`src/rtl/gsim_pkg.sv`:
```
// Shared state type, stencil constants and saturation helper for the
// banded Gauss-Seidel solver.
package gsim_pkg;

    typedef enum logic [2:0] {
        StIdle,
        StLoad,
        StCalc,
        StCheck,
        StOut
    } state_t;

    localparam int C1     = 13;
    localparam int C2     = 6;
    localparam int C3     = 1;
    localparam int RECIP  = 13107;
    localparam int RSHIFT = 18;
    localparam int SAT_W  = 128;

    // Clamp a sign-extended value into the signed range of a w-bit word.
    function automatic logic signed [SAT_W-1:0] sat_signed(
        input logic signed [SAT_W-1:0] v,
        input int unsigned             w
    );
        logic signed [SAT_W-1:0] hi;
        logic signed [SAT_W-1:0] lo;
        hi = $signed((SAT_W'(1) << (w - 1)) - SAT_W'(1));
        lo = ~hi;
        if (v > hi) return hi;
        if (v < lo) return lo;
        return v;
    endfunction

endpackage

```
`src/rtl/gsim_row_pe.sv`:
```
// Combinational row evaluator: one Gauss-Seidel row update plus the
// magnitude of its change, saturated to the x width.
module gsim_row_pe
    import gsim_pkg::*;
#(
    parameter int unsigned B_W    = 16,
    parameter int unsigned X_W    = 32,
    parameter int unsigned X_FRAC = 16
) (
    input  logic signed [B_W-1:0] i_b,
    input  logic signed [X_W-1:0] i_xl1,
    input  logic signed [X_W-1:0] i_xl2,
    input  logic signed [X_W-1:0] i_xl3,
    input  logic signed [X_W-1:0] i_xr1,
    input  logic signed [X_W-1:0] i_xr2,
    input  logic signed [X_W-1:0] i_xr3,
    input  logic signed [X_W-1:0] i_x_old,
    output logic signed [X_W-1:0] o_x_new,
    output logic        [X_W-1:0] o_delta
);

    localparam int unsigned AW = X_W + 6;
    localparam int unsigned PW = AW + 16;

    logic signed [AW-1:0] w_b_ext;
    logic signed [AW-1:0] w_s1;
    logic signed [AW-1:0] w_s2;
    logic signed [AW-1:0] w_s3;
    logic signed [AW-1:0] w_acc;
    logic signed [PW-1:0] w_prod;
    logic signed [PW-1:0] w_q;
    logic signed [X_W:0]  w_diff;
    logic        [X_W:0]  w_abs;

    assign w_b_ext = AW'(i_b) <<< X_FRAC;
    assign w_s1    = AW'(i_xl1) + AW'(i_xr1);
    assign w_s2    = AW'(i_xl2) + AW'(i_xr2);
    assign w_s3    = AW'(i_xl3) + AW'(i_xr3);
    assign w_acc   = w_b_ext + AW'(C1) * w_s1 - AW'(C2) * w_s2 + AW'(C3) * w_s3;

    // 13107 / 2^18 approximates 1/20; arithmetic shift gives floor.
    assign w_prod  = PW'(w_acc) * PW'(RECIP);
    assign w_q     = w_prod >>> RSHIFT;
    assign o_x_new = X_W'(sat_signed(SAT_W'(w_q), X_W));

    assign w_diff  = (X_W+1)'(o_x_new) - (X_W+1)'(i_x_old);
    assign w_abs   = w_diff[X_W] ? (X_W+1)'(-w_diff) : (X_W+1)'(w_diff);
    assign o_delta = w_abs[X_W] ? '1 : w_abs[X_W-1:0];

endmodule

```
`src/rtl/gsim_solver.sv`:
```
// Streaming Gauss-Seidel solver for the 7-point banded system: loads b,
// sweeps rows in place until converged or out of iterations, streams x out.
module gsim_solver
    import gsim_pkg::*;
#(
    parameter int unsigned N      = 16,
    parameter int unsigned B_W    = 16,
    parameter int unsigned X_W    = 32,
    parameter int unsigned X_FRAC = 16,
    parameter int unsigned IT_W   = 8
) (
    input  logic                   clk,
    input  logic                   rst_n,
    input  logic                   i_in_valid,
    output logic                   o_in_ready,
    input  logic signed [B_W-1:0]  i_b_in,
    input  logic [IT_W-1:0]        i_iter_max,
    input  logic [X_W-1:0]         i_eps,
    input  logic                   i_early_en,
    output logic                   o_out_valid,
    input  logic                   i_out_ready,
    output logic signed [X_W-1:0]  o_x_out,
    output logic [$clog2(N)-1:0]   o_out_idx,
    output logic [IT_W-1:0]        o_iter_used,
    output logic                   o_converged,
    output logic                   o_busy
);

    localparam int unsigned IW = $clog2(N);
    localparam logic [IW-1:0] LAST = IW'(N - 1);

    state_t                r_state;
    state_t                w_state_next;
    logic [IW-1:0]         r_idx;
    logic signed [B_W-1:0] r_b [N];
    logic signed [X_W-1:0] r_x [N];
    logic [IT_W-1:0]       r_iter;
    logic [IT_W-1:0]       r_iter_max;
    logic [X_W-1:0]        r_eps;
    logic [X_W-1:0]        r_dmax;
    logic                  r_early;
    logic                  r_conv;
    logic                  r_alive;

    logic                  w_in_hs;
    logic                  w_out_hs;
    logic                  w_idx_last;
    logic                  w_done_early;
    logic                  w_done_limit;
    logic [IT_W-1:0]       w_iter_inc;
    logic [IT_W-1:0]       w_iter_eff;
    logic signed [X_W-1:0] w_xl1, w_xl2, w_xl3, w_xr1, w_xr2, w_xr3;
    logic signed [X_W-1:0] w_x_new;
    logic [X_W-1:0]        w_delta;

    // r_alive keeps in_ready low while reset is held.
    assign o_in_ready   = r_alive && (r_state == StIdle || r_state == StLoad);
    assign o_out_valid  = (r_state == StOut);
    assign o_x_out      = o_out_valid ? r_x[r_idx] : '0;
    assign o_out_idx    = o_out_valid ? r_idx : '0;
    assign o_iter_used  = r_iter;
    assign o_converged  = r_conv;
    assign o_busy       = (r_state != StIdle);

    assign w_in_hs      = i_in_valid && o_in_ready;
    assign w_out_hs     = o_out_valid && i_out_ready;
    assign w_idx_last   = (r_idx == LAST);
    assign w_iter_inc   = r_iter + IT_W'(1);
    assign w_iter_eff   = (r_iter_max == '0) ? IT_W'(1) : r_iter_max;
    assign w_done_early = r_early && (r_dmax <= r_eps);
    assign w_done_limit = (w_iter_inc == w_iter_eff);

    // Out-of-range neighbours read as zero.
    always_comb begin
        w_xl1 = '0;
        w_xl2 = '0;
        w_xl3 = '0;
        w_xr1 = '0;
        w_xr2 = '0;
        w_xr3 = '0;
        if (r_idx >= IW'(1)) w_xl1 = r_x[r_idx - IW'(1)];
        if (r_idx >= IW'(2)) w_xl2 = r_x[r_idx - IW'(2)];
        if (r_idx >= IW'(3)) w_xl3 = r_x[r_idx - IW'(3)];
        if (r_idx < IW'(N - 1)) w_xr1 = r_x[r_idx + IW'(1)];
        if (r_idx < IW'(N - 2)) w_xr2 = r_x[r_idx + IW'(2)];
        if (r_idx < IW'(N - 3)) w_xr3 = r_x[r_idx + IW'(3)];
    end

    gsim_row_pe #(
        .B_W    (B_W),
        .X_W    (X_W),
        .X_FRAC (X_FRAC)
    ) u_row_pe (
        .i_b     (r_b[r_idx]),
        .i_xl1   (w_xl1),
        .i_xl2   (w_xl2),
        .i_xl3   (w_xl3),
        .i_xr1   (w_xr1),
        .i_xr2   (w_xr2),
        .i_xr3   (w_xr3),
        .i_x_old (r_x[r_idx]),
        .o_x_new (w_x_new),
        .o_delta (w_delta)
    );

    always_comb begin
        w_state_next = r_state;
        case (r_state)
            StIdle:  if (w_in_hs) w_state_next = StLoad;
            StLoad:  if (w_in_hs && w_idx_last) w_state_next = StCalc;
            StCalc:  if (w_idx_last) w_state_next = StCheck;
            StCheck: w_state_next = (w_done_early || w_done_limit) ? StOut : StCalc;
            StOut:   if (w_out_hs && w_idx_last) w_state_next = StIdle;
            default: w_state_next = StIdle;
        endcase
    end

    always_ff @(posedge clk or negedge rst_n) begin
        if (!rst_n) r_state <= StIdle;
        else        r_state <= w_state_next;
    end

    always_ff @(posedge clk or negedge rst_n) begin
        if (!rst_n) begin
            r_idx      <= '0;
            r_iter     <= '0;
            r_iter_max <= '0;
            r_eps      <= '0;
            r_dmax     <= '0;
            r_early    <= 1'b0;
            r_conv     <= 1'b0;
            r_alive    <= 1'b0;
            for (int k = 0; k < N; k++) begin
                r_b[k] <= '0;
                r_x[k] <= '0;
            end
        end else begin
            r_alive <= 1'b1;
            case (r_state)
                StIdle: if (w_in_hs) begin
                    r_b[0]     <= i_b_in;
                    r_idx      <= IW'(1);
                    r_iter_max <= i_iter_max;
                    r_eps      <= i_eps;
                    r_early    <= i_early_en;
                    r_conv     <= 1'b0;
                    r_iter     <= '0;
                    for (int k = 0; k < N; k++) r_x[k] <= '0;
                end
                StLoad: if (w_in_hs) begin
                    r_b[r_idx] <= i_b_in;
                    r_idx      <= w_idx_last ? '0 : r_idx + IW'(1);
                end
                StCalc: begin
                    r_x[r_idx] <= w_x_new;
                    r_dmax     <= (r_idx == '0 || w_delta > r_dmax) ? w_delta : r_dmax;
                    r_idx      <= w_idx_last ? '0 : r_idx + IW'(1);
                end
                StCheck: begin
                    r_iter <= w_iter_inc;
                    if (w_done_early) r_conv <= 1'b1;
                end
                StOut: if (w_out_hs) r_idx <= w_idx_last ? '0 : r_idx + IW'(1);
                default: r_idx <= '0;
            endcase
        end
    end

endmodule

```
`config.mk`:
```
export PLATFORM = ihp-sg13g2
export DESIGN_NAME = gsim_solver
export DESIGN_NICKNAME = d
export VERILOG_FILES = /design/src/rtl/gsim_pkg.sv /design/src/rtl/gsim_row_pe.sv /design/src/rtl/gsim_solver.sv
export SDC_FILE = /design/constraint.sdc
export NUM_CORES = 2
export LEC_CHECK = 0
export BUFFER_PORTS_ARGS = -buffer_cell sg13g2_buf_4
export CORE_MARGIN = 30
export CORE_UTILIZATION = 37
export CTS_CLUSTER_DIAMETER = 120
export CTS_CLUSTER_SIZE = 8
export DETAILED_ROUTE_END_ITERATION = 16
export GPL_ROUTABILITY_DRIVEN = 0
export GPL_TIMING_DRIVEN = 0
export PLACE_DENSITY = 0.55
export SKIP_LAST_GASP = 1
export SLEW_MARGIN = 10
export SYNTH_ARGS = -nofsm -noshare
export SYNTH_HDL_FRONTEND = slang
export SYNTH_HIERARCHICAL = 1
export SYNTH_SLANG_ARGS = --single-unit
```
`constraint.sdc`:
```
create_clock -name clk -period 18.9 [get_ports clk]
set_input_delay 0.945 -clock clk [delete_from_list [all_inputs] [get_ports clk]]
set_output_delay 0.945 -clock clk [all_outputs]
set_load 0.03 [all_outputs]
```
==> impl_metrics.py <==
metrics = {
    "status": {
        "run_status": "finished, violations left",
        "failed_checks": "max-fanout violations",
    },
    "finish": {
        "seq_area_um2": 42000,
        "fin_util": 0.398,
        "n_fill_cell": 31700,
        "multi_input_area_um2": 120000,
        "drive_gt1_frac": 0.0955,
        "nets": 14400,
        "area_delta_synth_final_pct": 7.50,
    },
    "die": {
        "num_rows": 186,
        "core_area_um2": 495000,
        "io-pin-count": 109,
        "taps": 0,
        "die_w_um": 764,
        "fp.dieH_um": 764,
        "start_util": 0.371,
        "die_area_um2": 584000,
    },
    "run": {
        "cap_violations": 0,
    },
    "placement": {
        "dpl.hpwl_um": 516000,
        "dp_slack_ps": -550,
        "portBuffers": 92,
    },
    "logic_synthesis": {
        "synthSimpleGateAreaFrac": 0.219,
        "syn-num-nets": 13400,
        "synthMuxAreaShare": 0.193,
        "synth_compound_area_frac": 0.155,
        "netlist_instances": 13300,
        "synth_comb_area_leader": "simple AND/OR/NAND/NOR gates",
        "synth_seq_cells": 858,
        "postSynthAreaPerCell_um2": 13.8,
        "seq_area_frac_synth": 0.229,
        "synth_xor_area_frac": 0.0892,
        "ys.flop_type": "dfrbpq_1",
        "yosysWarnings": 4,
        "synth_cell_types": 48,
        "syn_area_um2": 183000,
    },
    "global_routing": {
        "grt_overflow": 0,
        "grt_max_degree": 17,
        "grtUsageTotal": 0.126,
        "grt_pass1_vias": 98900,
        "antenna_found_initial": 17,
        "grt_pass1_wl_um": 831000,
    },
    "setup_path": {
        "worstPathRequired_ps": 19170,
        "crit_slowest_cell": "buf_1",
        "crit_fanout": 8,
        "critPathArrivalTime_ps": 18150,
        "end_kind": "register",
        "start_kind": "register",
        "critPathMostFrequentCell": "buf_1",
        "worst_path_largest_cell_delay_ps": 490,
        "critPathKind": "reg2reg",
    },
    "timing": {
        "final_hold_viol_count": 0,
        "post-route-period-util": 0.946,
        "drv_fanout": 1,
        "rsz0062_at_grt": "no",
        "fin_ws_ps": 1020,
        "slew_headroom": 0.581,
        "max_clock_freq_mhz": 55.9,
        "worst_pin_slew_ps": 1050,
        "tns_ps": 0,
        "period_minus_slack_ps": 17880,
        "setup_violations": 0,
        "fin_skew_ps": 37.3,
        "final_max_slew_viol_count": 0,
    },
    "routing": {
        "first_pass_iters": 6,
        "first_iter_violations": 8533,
        "dr_total_vias": 103000,
        "ant_nets": 0,
        "drt_drc_violations_left": 0,
        "via_per_inst": 7.14,
        "wl_per_cell_um": 41.7,
        "wl_um": 601000,
    },
    "clock_tree": {
        "cts_buffers": 126,
        "cts_buffer_depth": 3,
        "cts.clk_slew.worst_paths_ps": 30,
        "cts-root-buf": "buf_16",
        "cts_hold_buf": 0,
        "clk-insertion-delay-late_ps": 390,
        "ctsHtreeMaxLevel": 4,
        "cts_tree": "done",
        "cts_sinks": 858,
    },
    "hold_path": {
        "hp-class": "reg2reg",
    },
}
## cell families (layout without fill, tap and decap cells)
group | count (synthesis) | in the layout
simple gates | 4605 | 4605
compound gates | 2818 | 2818
buf+inv | 2255 | 3325
mux | 1658 | 1658
xor+xnor | 1127 | 1127
flops | 858 | 858
other cells | 1 | 11
## stage by stage
step           instances  hold WS (ps)  cell area (µm²)
3_5_place_dp       14200           286           191000
5_1_grt            14400           306           197000
6_report           14400           294           197000
4_1_cts            14400           293           197000
2_1_floorplan      13300           272           183000
3_3_place_gp       13400           281           185000
## cells in the mapped netlist (256+ instances only)
master	n	area share
mux2_1	1390	0.14
dfrbpq_1	858	0.23
inv_1	323	0.0096
buf_2	595	0.029
a21oi_1	674	0.033
buf_1	959	0.038
a22oi_1	268	0.016
nand2_1	1444	0.057
mux4_1	267	0.055
nor3_1	264	0.013
buf_4	256	0.020
nor2b_1	274	0.014
o21ai_1	1346	0.067
nand3_1	362	0.018
a21o_1	271	0.019
and2_1	343	0.017
xor2_1	294	0.023
nor2_1	793	0.031
xnor2_1	833	0.066
## worst max-delay path, delay by kind of cell (launching register included)
| family | cells | cell delay (ps) |
|---|---|---|
| buf+inv | 54 | 8460 |
| compound gates | 37 | 4510 |
| simple gates | 29 | 3920 |
| xor+xnor | 4 | 470 |
| mux | 1 | 220 |
| flops | 1 | 180 |
## layout by cell type (no fill, tap or decap), drive strengths merged
cell	instances
buf	2989
mux4	267
and3	110
nand2b	248
nand4	158
nor4	135
dfrbpq	858
tiehi	1
mux2	1391
nor2	812
nand2	1453
xnor2	833
or3	67
nand3b	75
inv	336
nor3	279
and2	345
nand3	362
a21o	276
nor2b	276
a21oi	701
a22oi	268
or2	168
o21ai	1346
antennanp	10
a221oi	227
xor2	294
and4	68
or4	49
## repair_timing
action / in CTS / in global routing
setup buffers: 1 / 21
pin swaps: 2 / 21
resized for setup: 4 / 60
endpoints found under the setup margin: 32 / 32
## cell type report
type / instances / share of cell area
Multi-Input combinational cell: 10200 / 0.611
Sequential cell: 858 / 0.213
Buffer: 1924 / 0.0969
Timing Repair Buffer: 935 / 0.0389
Clock buffer: 130 / 0.0298
Inverter: 331 / 0.00925
Antenna cell: 10 / 0.000276
Clock inverter: 5 / 0.000193
Tie cell: 1 / 0.0000368
## metal layers
metal	GRT usage	wire [µm]	vias up
Metal5	0.00537	9620	-
Metal4	0.0195	53600	404
Metal3	0.212	274000	4731
Metal2	0.275	264000	48900
Metal1	-	-	48800
## registers in the layout, summed over array words and instances (netlist names)
signal and count:
r_x 512, r_b 256, r_dmax 32, r_eps 32, o_iter_used 8, r_iter_max 8, r_idx 4, r_state 3
o_converged 1, r_alive 1, r_early 1
## final timing paths
check | startpoint | end | depth (start not counted) | slack, ps
min in group asynchronous | rst_n | r_x[68] | 3 | 1360
min | r_x[225] | r_x[225] | 2 | 290
max reg2reg | r_idx[1] | r_dmax[13] | 125 | 1020
max | r_idx[1] | r_dmax[13] | 125 | 1020
max in group asynchronous | rst_n | r_x[34] | 7 | 16120
min reg2reg | r_x[225] | r_x[225] | 2 | 290
Power is not shown: default switching activity piles up to over one toggle a cycle in this logic, so the estimate is an artifact.
